===== config.mk =====
export PLATFORM = ihp-sg13g2
export DESIGN_NAME = typing_controller
export DESIGN_NICKNAME = d
export VERILOG_FILES = /design/src/rtl/typing_pkg.sv /design/src/rtl/tx_watchdog.sv /design/src/rtl/typing_controller.sv
export SDC_FILE = /design/constraint.sdc
export NUM_CORES = 1
export LEC_CHECK = 0
export ABC_CLOCK_PERIOD_IN_PS = 1000
export BUFFER_PORTS_ARGS = -buffer_cell sg13g2_buf_2
export CORE_MARGIN = 17
export CORE_UTILIZATION = 50
export CTS_BUF_LIST = sg13g2_buf_2 sg13g2_buf_4 sg13g2_buf_8
export DETAILED_ROUTE_END_ITERATION = 8
export PLACE_DENSITY = 0.84
export RECOVER_POWER = 25
export SLEW_MARGIN = 20
export SYNTH_ARGS = -nofsm -noshare
export SYNTH_HDL_FRONTEND = slang
export SYNTH_SLANG_ARGS = --single-unit

===== constraint.sdc =====
create_clock -name clk -period 1 [get_ports clk]
set_input_delay 0.15 -clock clk [delete_from_list [all_inputs] [get_ports clk]]
set_output_delay 0.15 -clock clk [all_outputs]
set_load 0.005 [all_outputs]

===== src/rtl/typing_pkg.sv =====
// Shared types and codes for the typing-test controller.
// Holds the state encoding, the datapath select codes and the control-word decode.
package typing_pkg;

    typedef enum logic [3:0] {
        ST_IDLE      = 4'd0,
        ST_ARM       = 4'd1,
        ST_WAIT_KEY  = 4'd2,
        ST_START_SW  = 4'd3,
        ST_ECHO_OK   = 4'd4,
        ST_ECHO_BAD  = 4'd5,
        ST_TX_GO     = 4'd6,
        ST_TX_WAIT   = 4'd7,
        ST_CHECK_END = 4'd8,
        ST_FINISH    = 4'd9,
        ST_DONE      = 4'd10
    } state_t;

    localparam logic [1:0] ADDR_CLR = 2'd0;
    localparam logic [1:0] ADDR_INC = 2'd1;

    localparam logic [1:0] OUT_ZERO = 2'd0;
    localparam logic [1:0] OUT_ROM  = 2'd1;
    localparam logic [1:0] OUT_RX   = 2'd2;
    localparam logic [1:0] OUT_ERR  = 2'd3;

    localparam logic [7:0] ERR_CHAR   = 8'h2A;
    localparam logic [7:0] ENTER_CHAR = 8'h0D;

    typedef struct packed {
        logic       en_curr_addr;
        logic [1:0] s_curr_addr;
        logic       en_stopwatch_rst;
        logic       s_stopwatch_rst;
        logic       en_stopwatch_start;
        logic       s_stopwatch_start;
        logic       en_out_byte;
        logic [1:0] s_out_byte;
        logic       en_uart_tx_go;
        logic       s_uart_tx_go;
        logic       game_active;
        logic       game_done;
    } ctrl_t;

    // Moore decode: every datapath control is a function of the state alone.
    function automatic ctrl_t decode_state(input state_t s);
        ctrl_t c;
        c = '0;
        case (s)
            ST_IDLE: begin
                c.en_stopwatch_rst   = 1'b1;
                c.s_stopwatch_rst    = 1'b1;
                c.en_curr_addr       = 1'b1;
                c.s_curr_addr        = ADDR_CLR;
                c.en_stopwatch_start = 1'b1;
                c.s_stopwatch_start  = 1'b0;
            end
            ST_ARM: begin
                c.en_stopwatch_rst = 1'b1;
                c.s_stopwatch_rst  = 1'b0;
            end
            ST_START_SW: begin
                c.en_stopwatch_start = 1'b1;
                c.s_stopwatch_start  = 1'b1;
            end
            ST_ECHO_OK: begin
                c.en_out_byte  = 1'b1;
                c.s_out_byte   = OUT_RX;
                c.en_curr_addr = 1'b1;
                c.s_curr_addr  = ADDR_INC;
            end
            ST_ECHO_BAD: begin
                c.en_out_byte = 1'b1;
                c.s_out_byte  = OUT_ERR;
            end
            ST_TX_GO: begin
                c.en_uart_tx_go = 1'b1;
                c.s_uart_tx_go  = 1'b1;
            end
            ST_TX_WAIT: begin
                c.en_uart_tx_go = 1'b1;
                c.s_uart_tx_go  = 1'b0;
            end
            ST_FINISH: begin
                c.en_stopwatch_start = 1'b1;
                c.s_stopwatch_start  = 1'b0;
            end
            default: c = '0;
        endcase
        c.game_active = (s >= ST_WAIT_KEY) && (s <= ST_CHECK_END);
        c.game_done   = (s == ST_DONE);
        return c;
    endfunction

endpackage


===== src/rtl/tx_watchdog.sv =====
// Bounds the wait for UART TX completion; counts while enabled, clears otherwise.
// expired_o fires on the cycle the count steps to TX_TIMEOUT_CYCLES-1 (needs >= 2).
module tx_watchdog #(
    parameter int unsigned TX_TIMEOUT_CYCLES = 20000
) (
    input  logic clk,
    input  logic rst,
    input  logic en_i,
    output logic expired_o
);

    localparam int unsigned CW = (TX_TIMEOUT_CYCLES > 2) ? $clog2(TX_TIMEOUT_CYCLES) : 1;
    localparam logic [CW-1:0] CNT_PRE = CW'(TX_TIMEOUT_CYCLES - 2);

    logic [CW-1:0] cnt_q, cnt_d;

    always_comb begin
        cnt_d = '0;
        if (en_i) begin
            cnt_d = cnt_q + CW'(1);
        end
    end

    always_ff @(posedge clk) begin
        if (rst) begin
            cnt_q <= '0;
        end else begin
            cnt_q <= cnt_d;
        end
    end

    assign expired_o = en_i && (cnt_q == CNT_PRE);

endmodule


===== src/rtl/typing_controller.sv =====
// Moore FSM sequencing the typing-test datapath: address, stopwatch, echo byte, UART TX.
// Optional mistype counter enabled by TYPING_ERR_COUNT_EN; otherwise err_count reads 0.
module typing_controller
    import typing_pkg::*;
#(
    parameter int unsigned TX_TIMEOUT_CYCLES = 20000,
    parameter int unsigned ERR_W             = 8
) (
    input  logic             clk,
    input  logic             rst,
    input  logic             reset_eq_0,
    input  logic             uart_pressed_eq_1,
    input  logic             start_of_game,
    input  logic             rom_eq_uart,
    input  logic             end_of_game,
    input  logic             stopwatch_start_eq_0_and_rom_eq_0,
    input  logic             stopwatch_start_eq_0_and_rom_ne_0,
    input  logic             tx_done,
    output logic             en_curr_addr,
    output logic [1:0]       s_curr_addr,
    output logic             en_stopwatch_rst,
    output logic             s_stopwatch_rst,
    output logic             en_stopwatch_start,
    output logic             s_stopwatch_start,
    output logic             en_out_byte,
    output logic [1:0]       s_out_byte,
    output logic             en_uart_tx_go,
    output logic             s_uart_tx_go,
    output logic             game_active,
    output logic             game_done,
    output logic [ERR_W-1:0] err_count,
    output logic             tx_timeout
);

    state_t state_q, state_d;
    logic   tx_timeout_q;
    logic   wd_expired;
    ctrl_t  ctrl;

    tx_watchdog #(
        .TX_TIMEOUT_CYCLES(TX_TIMEOUT_CYCLES)
    ) u_tx_watchdog (
        .clk       (clk),
        .rst       (rst),
        .en_i      (state_q == ST_TX_WAIT),
        .expired_o (wd_expired)
    );

    always_comb begin
        state_d = state_q;
        case (state_q)
            ST_IDLE:      if (uart_pressed_eq_1 && start_of_game) state_d = ST_ARM;
            ST_ARM:       state_d = ST_WAIT_KEY;
            ST_WAIT_KEY: begin
                if (uart_pressed_eq_1) begin
                    if (stopwatch_start_eq_0_and_rom_eq_0)      state_d = ST_START_SW;
                    else if (stopwatch_start_eq_0_and_rom_ne_0) state_d = ST_ECHO_BAD;
                    else if (rom_eq_uart)                       state_d = ST_ECHO_OK;
                    else                                        state_d = ST_ECHO_BAD;
                end
            end
            ST_START_SW:  state_d = ST_ECHO_OK;
            ST_ECHO_OK:   state_d = ST_TX_GO;
            ST_ECHO_BAD:  state_d = ST_TX_GO;
            ST_TX_GO:     state_d = ST_TX_WAIT;
            ST_TX_WAIT:   if (tx_done || wd_expired) state_d = ST_CHECK_END;
            ST_CHECK_END: state_d = end_of_game ? ST_FINISH : ST_WAIT_KEY;
            ST_FINISH:    state_d = ST_DONE;
            ST_DONE:      if (uart_pressed_eq_1 && start_of_game) state_d = ST_IDLE;
            default:      state_d = ST_IDLE;
        endcase
        // A user game-reset request wins over every other transition.
        if (!reset_eq_0) begin
            state_d = ST_IDLE;
        end
    end

    always_ff @(posedge clk) begin
        if (rst) begin
            state_q      <= ST_IDLE;
            tx_timeout_q <= 1'b0;
        end else begin
            state_q <= state_d;
            if (state_q == ST_ARM) begin
                tx_timeout_q <= 1'b0;
            end else if (wd_expired) begin
                tx_timeout_q <= 1'b1;
            end
        end
    end

`ifdef TYPING_ERR_COUNT_EN
    logic [ERR_W-1:0] err_q;

    always_ff @(posedge clk) begin
        if (rst) begin
            err_q <= '0;
        end else if (state_q == ST_ARM) begin
            err_q <= '0;
        end else if ((state_q == ST_ECHO_BAD) && (err_q != {ERR_W{1'b1}})) begin
            err_q <= err_q + ERR_W'(1);
        end
    end

    assign err_count = err_q;
`else
    assign err_count = '0;
`endif

    assign ctrl               = decode_state(state_q);
    assign en_curr_addr       = ctrl.en_curr_addr;
    assign s_curr_addr        = ctrl.s_curr_addr;
    assign en_stopwatch_rst   = ctrl.en_stopwatch_rst;
    assign s_stopwatch_rst    = ctrl.s_stopwatch_rst;
    assign en_stopwatch_start = ctrl.en_stopwatch_start;
    assign s_stopwatch_start  = ctrl.s_stopwatch_start;
    assign en_out_byte        = ctrl.en_out_byte;
    assign s_out_byte         = ctrl.s_out_byte;
    assign en_uart_tx_go      = ctrl.en_uart_tx_go;
    assign s_uart_tx_go       = ctrl.s_uart_tx_go;
    assign game_active        = ctrl.game_active;
    assign game_done          = ctrl.game_done;
    assign tx_timeout         = tx_timeout_q;

endmodule


# ---- Word-level counts from Yosys, hierarchy flattened
# Index checks and enable logic that the tools add are counted.
dict set report totals {
  ff_bits 20
  latch_bits 0
  mem_bits_rw 0
  mem_bits_ro 0
  input_bits 10
  wordCells 48
  memories 0
}
dict set report classes {
  n_addsub 1
  mul 0
  n_div 0
  order_cmp 2
  eq_ne 15
  n_shift 0
  mux 14
  n_bitwise 2
  n_reduce_logical 11
}
# op count
set op_table {}
lappend op_table {{$pmux 4 s10} 1}
lappend op_table {{$mux 4} 5}
lappend op_table {{$eq 4x3->1 const B} 4}
lappend op_table {{$add 15x1->15 const B} 1}
lappend op_table {{$eq 15x15->1 const B} 1}
lappend op_table {{$eq 4x4->1 const B} 3}
lappend op_table {{$pmux 2 s2} 3}
lappend op_table {{$pmux 3 s2} 2}
lappend op_table {{$reduce_or 2->1} 5}
lappend op_table {{$eq 4x2->1 const B} 2}
lappend op_table {{$ne 2x2->1 const B} 3}
lappend op_table {{$eq 4x1->1 const B} 1}
lappend op_table {{$ge 4x2->1 const B} 1}
lappend op_table {{$le 4x4->1 const B} 1}
lappend op_table {{$logic_not 4->1} 1}
lappend op_table {{$reduce_and 4->1} 1}
lappend op_table {{$logic_and 1x1->1} 3}
lappend op_table {{$mux 3} 1}
lappend op_table {{$mux 1} 2}
lappend op_table {{$ne 2x1->1 const B} 1}
lappend op_table {{$not 1->1} 2}
lappend op_table {{$logic_or 1x1->1} 1}

# ---- Logic depth before layout (Yosys ltp)
# Gate-level depths: netlist of run 1.
dict set report logic_depth {
  ltp_word 5
  mapped_depth 5
  ltp_nobuf 4
}

# ---- Cells and area by module
# Synthesis of run 1 repeated with hierarchy kept, for this count alone.
dict set report unflattened {
  hier_cells 172
  area_unflattened_um2 2456.6
}
# mod instances cells_per_inst area_each_um2 seq_area_each_um2
set by_module_without_submodules {}
lappend by_module_without_submodules {tx_watchdog 1 89 1496.9 734.8}
lappend by_module_without_submodules {typing_controller 1 83 959.7 244.9}

# ---- Worst setup path before layout of run 1
# Ideal clock, no wire load.
dict set report synth_path {
  path_kind {register -> register}
  start {register u_tx_watchdog.cnt_q[4]}
  end {register u_tx_watchdog.cnt_q[13]}
  setup_time_ns 0.120
  arrival_time_ns 0.812
  slack_ns 0.068
  stages_incl_launch_ff 5
  path_buffers 0
  period_less_slack_ns 0.932
  path_cell_list {dfrbpq_1 nand4_1 nor4_1 xnor2_1 nor2_1}
}
dict set report synth_between {
  elab_chain_len 1
}
# element line
set synth_lines {}
lappend synth_lines {{from (decl)} tx_watchdog.sv:15} ;# logic [CW-1:0] cnt_q, cnt_d;
lappend synth_lines {{from (signal assigned)} tx_watchdog.sv:28} ;# cnt_q <= cnt_d;
lappend synth_lines {{$add 15x1->15} tx_watchdog.sv:20} ;# cnt_d = cnt_q + CW'(1);
# Every way passes these cells.
# A chain may end at the register's enable or synchronous reset.

# ---- Worst setup path in the final report of run 1
dict set report layout_path {
  start {register state_q[0]}
  end {output s_stopwatch_start}
}
dict set report layout_between {
  elab_chain_len 3
  word_cells_on_any_way 5
}
# element line
set layout_lines {}
lappend layout_lines {{from (decl)} typing_controller.sv:35} ;# state_t state_q, state_d;
lappend layout_lines {{from (signal assigned)} typing_controller.sv:83} ;# state_q <= state_d;
lappend layout_lines {{$eq 4x4->1 or $logic_not 4->1 (tied branches)} typing_pkg.sv:49} ;# case (s)
lappend layout_lines {{$reduce_or 2->1 (no source line)} -}
lappend layout_lines {{$pmux 2 s2 (*)} typing_pkg.sv:49}
lappend layout_lines {{to (decl)} typing_controller.sv:24} ;# output logic s_stopwatch_start,
# Every way passes the cells marked *; elsewhere a longest branch is shown, timed or not.

==> impl_metrics.csv, run 1 <==
group,metric,value,unit
global_routing,first_global_vias,1204,
clock_network,clkSinkCount,20,
die,row_count,17,
worst_hold_path,whs_path_depth,2,
clock_network,cts_buffers,5,
place,port-buffer-count,23,
synth,ys_warn_count,1,
global_routing,grt_pass1_wl,7550,um
layout,fin_util,73.4,%
timing,drv_fanout,0,
power_and_ir_drop,leakage,92.6,nW
die,start_util,53.2,%
die,dieHeight,102,um
setup_path,critical-path-max-stage-delay,210,ps
layout,seq_area,1000,um2
global_routing,grt_max_degree,9,
layout,antennaDiodeCount,0,
die,die_area,10400,um2
synth,ys.flop_type,"dfrbpq_1",
power_and_ir_drop,ir_drop,4.77,mV
layout,fin_cells,237,
setup_path,cp_num_buf_inv,4,
layout,nets,249,
status,outcome,"finished, violations left",
global_routing,antenna_found_initial,0,
drt,drt_wl_total,5150,um
timing,slew_headroom,93.0,%
place,gp_congestion,0.550,
global_routing,grt.total_usage,6.67,%
place,dpl_cell_area,2750,um2
drt,drc,0,
timing,setup_viol,10,
setup_path,start_kind,"flop",
layout,multi_input_area,1290,um2
synth,syn_area_per_cell,14.2,um2
timing,skew,3.41,ps
clock_network,path_clk_slew,60,ps
clock_network,cts.path.max_buffers,2,
timing,finalHoldViolations,0,
synth,seq_area_frac_synth,42.7,%
layout,mostFrequentLayoutCells,"36 x buf_2, 22 x nor2_1, 22 x buf_1",
drt,wl_metal3,1880,um
die,tap-cell-count,0,
setup_path,worstPathMaxFanout,7,
timing,tightest_slew,176,ps
clock_network,cts_tree,"built",
synth,yosys_register_bits,20,
drt,wl_metal2,3060,um
timing,fmax,918,MHz
setup_path,cp_data_arrival_time,940,ps
timing,worst_slack,-89.7,ps
clock_network,cts-root-buf,"buf_2",
setup_path,cp.depth,6,
layout,drive_above_1_share,32.9,%
die,core,4320,um2
place,dp_hpwl,3530,um
clock_network,hold_buffers,0,
layout,fin_area,3170,um2
global_routing,grt_remaining_overflow,0,
synth,syn_inst,162,
layout,fillers,190,
setup_path,crit_required,850,ps
synth,yosys.area.top_type,"dfrbpq_1",
die,die_x,102,um
setup_path,end_kind,"output port",
place,place_inst,218,
clock_network,cts_htree_levels,2,
setup_path,reg2reg_to,"state_q[2]",
job,cap_viol_max_count,0,
setup_path,worstPathCellList,"buf_1 -> buf_8 -> nand2b_2 -> buf_2 -> nor2_1 -> buf_2",
synth,synthDistinctLibCells,26,
timing,min_period_over_period,109,%
drt,wl_metal4,207,um
drt,ant_nets,0,
drt,via_per_inst,5.61,
layout,layout_commonest_cell,"buf_2",
setup_path,worstRegToRegCells,5,
place,preCtsSetupSlack,18.1,ps
setup_path,cp_slowest_cell,"dfrbpq_2",
worst_hold_path,hp-start,"rst",
timing,rsz0062_at_grt,"true",
clock_network,clk_latency,190,ps
die,ios,33,
drt,drtIter0Drc,100,
layout,syn_to_final_growth,38.0,%
setup_path,r2r_setup_slack,-10,ps
drt,wl_per_cell,21.7,um
setup_path,crit_top_cell,"buf_2",
synth,synth_area,2300,um2
setup_path,crit_family,"buffers and inverters",
power_and_ir_drop,power_density,463,nW/um2
drt,via_count,1329,
timing,finalMaxSlewViolations,0,
drt,drt-pass1-iter-count,4,
status,violations,"setup timing",
worst_hold_path,hold_end,"tx_timeout",
synth,yosysTopAreaCellShare,42.7,%
timing,min_period,1090,ps
setup_path,r2r_start,"u_tx_watchdog.cnt_q[11]",
synth,synthTopCellsByArea,"dfrbpq_1 43%, nor2_1 7.9%, xnor2_1 5.7%",
timing,hold_slack,75.1,ps
setup_path,worstSetupPathType,"flop to output port",
worst_hold_path,holdCritPathClass,"input port to flop",
[cell type report]
cell class              count  area share, %
flip-flops and latches     20           31.5
tie cells                  29           6.64
repair buffers             60           18.5
clock buffers               5           1.43
inverters                   6           1.09
multi-input cells         117           40.8
[state kept, by name (all words and copies together) (netlist names)]
signal               count
state_q                  4
tx_timeout               1
u_tx_watchdog.cnt_q     15
[cells by family after synthesis]
group	synth area share [%]
simple gates	32.4
buf+inv	6.95
flops	42.7
compound gates	8.53
xor+xnor	8.85
other cells	0.632
[power breakdown]
group | internal, mW | total, mW | switching (mW)
combinational | 0.0551 | 0.117 | 0.0615
clock | 0.0995 | 0.266 | 0.166
sequential | 1.08 | 1.08 | 0.00257
[worst reg2reg max path: cells and delay by family (launching register included)]
kind,cells,stage delay (ps)
AOI/OAI and AO/OA,2,220
DFF,1,210
buffers and inverters,1,110
and+or+nand+nor,2,350
[metrics by stage]
step | setup TNS [ps] | power (mW)
after global placement | 0 | 1.18
final | -214 | 1.47
after floorplan | 0 | 1.15
after detailed placement | 0 | 1.18
after global routing | -1180 | 1.51
after CTS | -158 | 1.45
[timing repair]
item | 4_1_cts | 5_1_grt
gates cloned | 0 | 0
setup endpoints to repair | 13 | 30
pin swaps | 1 | 16
gates resized for setup | 16 | 40
setup buffers | 7 | 9
[cell usage after synthesis (5+ instances only)]
cell and number:
a21oi_1 7, and2_1 6, buf_1 15, dfrbpq_1 20, inv_1 6, nand2_1 7
nand2b_1 6, nand3_1 7, nor2_1 25, nor2b_1 6, nor3_1 8, nor4_1 5
o21ai_1 7, or2_1 5, xnor2_1 9, xor2_1 5
[per-layer routing]
| metal | part of all wire, % | vias to the layer above | global-route usage, % |
|---|---|---|---|
| Metal2 | 59 | 604 | 20.0 |
| Metal5 | 0 | - | 0 |
| Metal1 | - | 675 | - |
| Metal4 | 4.0 | 0 | 0.377 |
| Metal3 | 37 | 50 | 8.12 |
[worst max-delay path by stage]
stage | startpoint | end
6_report | state_q[0] | s_stopwatch_start
4_1_cts | state_q[3] | en_stopwatch_start
5_1_grt | state_q[0] | s_stopwatch_start
3_3_place_gp | u_tx_watchdog.cnt_q[1] | u_tx_watchdog.cnt_q[7]
2_1_floorplan | u_tx_watchdog.cnt_q[4] | u_tx_watchdog.cnt_q[13]
3_5_place_dp | u_tx_watchdog.cnt_q[3] | u_tx_watchdog.cnt_q[10]
Power figures use the tool's default switching activity.
==> inputs of run 2 (changes only) <==
Settings changed: SETUP_SLACK_MARGIN set to 0.3.
==> run 2 against run 1 <==
The run still ends with setup timing unresolved. Core utilization grew 6.6 points. Critical path depth is the same. Setup slack gained 43 ps. Wire length grew 13%. Via count grew 8.8%. First-iteration DRC count grew 17%. Clock skew grew 4.2 ps. Non-clock buffer count grew 17. Register-to-register slack lost 20 ps. Largest cell class unchanged. Largest power group unchanged.
==> impl_metrics.csv, run 2 (synthesized netlist as in run 1, its figures left out) <==
group,metric,value,unit
setup_path,critical-path-max-stage-delay,210,ps
drt,drt_wl_total,5830,um
clock_network,clkSinkCount,20,
setup_path,r2r_start,"state_q[3]",
clock_network,clk_latency,200,ps
clock_network,cts_tree,"built",
status,outcome,"finished, violations left",
power_and_ir_drop,switching_share,15.8,%
die,start_util,53.2,%
clock_network,cts_buffers,5,
layout,fin_area,3450,um2
job,cap_viol_max_count,0,
timing,skew,7.66,ps
timing,rsz0062_at_grt,"true",
global_routing,grt.total_usage,7.34,%
die,die_area,10400,um2
drt,drt-pass1-iter-count,4,
global_routing,grt_max_degree,9,
setup_path,worstSetupPathType,"flop to output port",
timing,min_period,1050,ps
worst_hold_path,hp-start,"rst",
setup_path,worstPathCellList,"buf_8 -> nor2b_2 -> nor3_2 -> a21oi_1 -> nor2_1 -> buf_2",
setup_path,cp_slowest_cell,"dfrbpq_2",
setup_path,worstPathMaxFanout,6,
layout,fin_util,80.0,%
setup_path,cp_data_arrival_time,900,ps
place,port-buffer-count,23,
drt,via_per_inst,5.63,
timing,worst_slack,-46.5,ps
drt,drtIter0Drc,117,
layout,mostFrequentLayoutCells,"39 x buf_2, 34 x buf_1, 20 x tiehi",
global_routing,first_global_vias,1297,
layout,fin_cells,257,
clock_network,cts-root-buf,"buf_2",
global_routing,grt_remaining_overflow,0,
global_routing,grt_pass1_wl,8410,um
timing,drv_fanout,0,
power_and_ir_drop,p_comb_share,7.5,%
clock_network,cts.path.max_buffers,2,
die,die_x,102,um
timing,hold_slack,78.5,ps
timing,tightest_slew,214,ps
drt,wl_per_cell,22.7,um
place,gp_congestion,0.544,
setup_path,start_kind,"flop",
setup_path,startpoint,"state_q[3]",
power_and_ir_drop,ir_drop,12.8,mV
global_routing,antenna_found_initial,0,
layout,max_flop_register,"u_tx_watchdog.cnt_q",
clock_network,cts_htree_levels,2,
die,row_count,17,
clock_network,path_clk_slew,60,ps
drt,via_count,1446,
timing,min_period_over_period,105,%
setup_path,cp_num_buf_inv,2,
timing,slew_headroom,91.5,%
timing,setup_viol,10,
setup_path,crit_family,"simple AND/OR/NAND/NOR gates",
timing,tns,-157,ps
power_and_ir_drop,clkPwrFrac,21.8,%
timing,finalHoldViolations,0,
power_and_ir_drop,p_total,1.53,mW
timing,finalMaxSlewViolations,0,
die,ios,33,
setup_path,crit_required,850,ps
layout,antennaDiodeCount,0,
die,core,4320,um2
status,violations,"setup timing",
power_and_ir_drop,power_density,444,nW/um2
layout,nets,266,
worst_hold_path,holdCritPathClass,"input port to flop",
layout,drive_above_1_share,40.9,%
drt,ant_nets,0,
place,dp_hpwl,3710,um
drt,drc,0,
timing,fmax,956,MHz
place,dpl_cell_area,2750,um2
place,preCtsSetupSlack,-46.5,ps
layout,largest_reg_flops,15,
power_and_ir_drop,leakage,81.0,nW
place,place_inst,210,
die,tap-cell-count,0,
die,dieHeight,102,um
layout,syn_to_final_growth,50.3,%
power_and_ir_drop,p_int,1.29,mW
setup_path,end_kind,"output port",
power_and_ir_drop,power_switching,243,uW
power_and_ir_drop,seqPwrFrac,70.7,%
layout,layout_commonest_cell,"buf_2",
[run 2: path summary, 6_finish.rpt]
kind              slack [ps]  cells past startpoint                  to
hold / removal            80                      2          tx_timeout
setup reg to reg         -30                      6          tx_timeout
setup / recovery         -50                      6  en_stopwatch_start
hold reg to reg          330                      2          tx_timeout
[run 2: cell type report]
cell class | count | area (um2)
Clock buffer | 8 | 72.6
Fill cell | 162 | 865
Inverter | 6 | 34.5
Multi-Input combinational cell | 117 | 1350
Sequential cell | 20 | 1010
Tie cell | 29 | 210
Timing Repair Buffer | 77 | 784
[run 2: layer usage]
layer | global-route usage, % | up-vias | wire length [um]
Metal1 | - | 710 | -
Metal5 | 0 | - | 0
Metal3 | 8.36 | 81 | 1940
Metal2 | 22.8 | 655 | 3450
Metal4 | 0.425 | 0 | 443
[run 2: power groups by stage]
stage	Clock [mW]	Sequential (mW)	Combinational, mW
2_1_floorplan	0	1.10	0.0586
3_3_place_gp	0	1.10	0.0783
3_5_place_dp	0	1.10	0.0810
4_1_cts	0.336	1.08	0.0948
5_1_grt	0.369	1.08	0.127
6_report	0.335	1.08	0.115
[run 2: what timing repair did]
action | in CTS | in global routing
hold buffers | 0 | 0
setup endpoints to repair | 33 | 33
setup buffers | 21 | 18
pin swaps | 11 | 19
resized for setup | 30 | 33
==> inputs of run 3 (changes only) <==
Settings changed: CORE_ASPECT_RATIO set to 0.8, CORE_UTILIZATION 50 to 40, PLACE_DENSITY 0.84 to 0.71.
==> run 3 against run 2 <==
Via count is 5.9% lower. Clock power is 19% higher. Worst hold slack better by 17 ps. The run still ends with setup timing unresolved. Cell count is 2.3% lower. Final area is 0.47% higher. Clock-buffer cell count is 1 lower. Wire length is 4.7% lower. Global-route usage is 1.7 points lower. Setup slack better by 17 ps. Sequential cell count stayed put. Combinational power is 9% higher. Core utilization is 16 points lower.
==> impl_metrics.csv, run 3 (synthesized netlist as in run 1, its figures left out) <==
group,metric,value,unit
status,outcome,"finished, violations left",
status,violations,"setup timing",
setup_path,r2r_setup_slack,-20,ps
timing,worst_slack,-29.5,ps
clock_network,clk_latency,190,ps
timing,rsz0062_at_grt,"true",
global_routing,first_global_vias,1312,
timing,fmax,971,MHz
drt,via_count,1360,
power_and_ir_drop,ir_drop,3.07,mV
setup_path,crit_required,850,ps
clock_network,hold_buffers,0,
layout,multi_input_area,1330,um2
drt,via_per_inst,5.42,
clock_network,path_clk_slew,40,ps
layout,largest_reg_flops,15,
global_routing,metal2_usage,14.1,%
place,preCtsSetupSlack,0.521,ps
setup_path,start_kind,"flop",
layout,fillers,233,
drt,drt-pass1-iter-count,4,
timing,finalMaxSlewViolations,0,
place,dpl_cell_area,2760,um2
drt,wl_per_cell,22.2,um
power_and_ir_drop,power_density,465,nW/um2
place,place_inst,211,
die,die_x,119,um
timing,skew,2.97,ps
setup_path,cp_data_arrival_time,880,ps
timing,tightest_slew,199,ps
layout,fin_area,3470,um2
global_routing,use_metal3,8.83,%
place,gp_congestion,0.524,
clock_network,cts_buffers,5,
layout,antennaDiodeCount,0,
place,dp_hpwl,3530,um
clock_network,cts-root-buf,"buf_4",
clock_network,cts_tree,"built",
timing,finalHoldViolations,0,
drt,drtIter0Drc,78,
drt,ant_nets,0,
layout,seq_area,1010,um2
global_routing,grt.total_usage,5.67,%
timing,min_period,1030,ps
global_routing,busiest_layer,"Metal2",
layout,layout_commonest_cell,"buf_1",
die,start_util,42.6,%
worst_hold_path,whs_path_depth,2,
layout,max_flop_register,"u_tx_watchdog.cnt_q",
global_routing,grt_max_degree,9,
layout,nets,261,
die,ios,33,
worst_hold_path,holdCritPathClass,"input port to flop",
timing,slew_headroom,92.1,%
timing,min_period_over_period,103,%
die,row_count,17,
setup_path,end_kind,"output port",
setup_path,worstRegToRegCells,7,
place,port-buffer-count,23,
setup_path,r2r_start,"state_q[3]",
timing,setup_viol,8,
timing,drv_fanout,0,
drt,drt_wl_total,5560,um
power_and_ir_drop,leakage,152,nW
worst_hold_path,hp-start,"rst",
die,core,5400,um2
die,die_area,12100,um2
die,tap-cell-count,0,
layout,fin_cells,251,
layout,drive_above_1_share,41.0,%
die,dieHeight,102,um
layout,syn_to_final_growth,51.0,%
job,cap_viol_max_count,0,
layout,fin_util,64.3,%
worst_hold_path,hold_end,"tx_timeout",
setup_path,worstSetupPathType,"flop to output port",
power_and_ir_drop,p_total,1.61,mW
clock_network,clkSinkCount,20,
clock_network,cts_htree_levels,2,
drt,drc,0,
clock_network,cts.path.max_buffers,2,
global_routing,grt_remaining_overflow,0,
setup_path,reg2reg_to,"tx_timeout",
global_routing,antenna_found_initial,0,
global_routing,grt_pass1_wl,7730,um
setup_path,worstPathMaxFanout,5,
global_routing,grtUsagemetal4,0.422,%
layout,mostFrequentLayoutCells,"32 x buf_1, 30 x buf_2, 20 x nor2_2, 20 x tiehi, 15 x dfrbpq_2",
-- run 3: worst max path at each step --
| stage | start | endpoint | slack (ps) | cells after the start |
|---|---|---|---|---|
| floorplan | u_tx_watchdog.cnt_q[6] | u_tx_watchdog.cnt_q[13] | 90 | 4 |
| global placement | u_tx_watchdog.cnt_q[2] | u_tx_watchdog.cnt_q[7] | 40 | 5 |
| detailed placement | state_q[1] | state_q[1] | 0.5 | 5 |
| CTS | state_q[3] | en_stopwatch_start | -3 | 6 |
| global route | state_q[2] | s_out_byte[0] | -90 | 5 |
| finish | state_q[2] | s_out_byte[0] | -30 | 5 |
-- run 3: what timing repair did --
action	4_1_cts	5_1_grt
pin swaps	12	22
gates resized for setup	23	43
endpoints found under the setup margin	33	33
setup buffers	16	17
-- run 3: per-layer routing --
layer	wire (um)	share of wire (%)
Metal2	2910	52
Metal3	2140	38
Metal4	500	9.0
Metal5	12	0.22
-- run 3: critical path, stage by stage (launching register included) --
cell      delay [ps]
dfrbpq_2         220
buf_8             90
inv_8             20
nor3_2           130
and2_1           140
buf_2             80
-- run 3: cell type report --
class	count	share of cell area [%]
tie	29	6.07
inverter	6	1.31
multi-input combinational	117	38.4
clock buffer	7	2.62
timing repair buffer	72	22.5
sequential	20	29.0
-- run 3: metrics by stage --
| stage | TNS (ps) | hold slack (ps) |
|---|---|---|
| CTS | -3.23 | 77.6 |
| floorplan | 0 | 203 |
| global placement | 0 | 275 |
| finish | -109 | 95.4 |
| global route | -1060 | 86.0 |
| detailed placement | 0 | 281 |
-- run 3: report_power, final --
group | internal [mW] | total (mW) | switching, mW
Combinational | 0.0605 | 0.125 | 0.0643
Sequential | 1.09 | 1.09 | 0.00300
Clock | 0.222 | 0.399 | 0.177
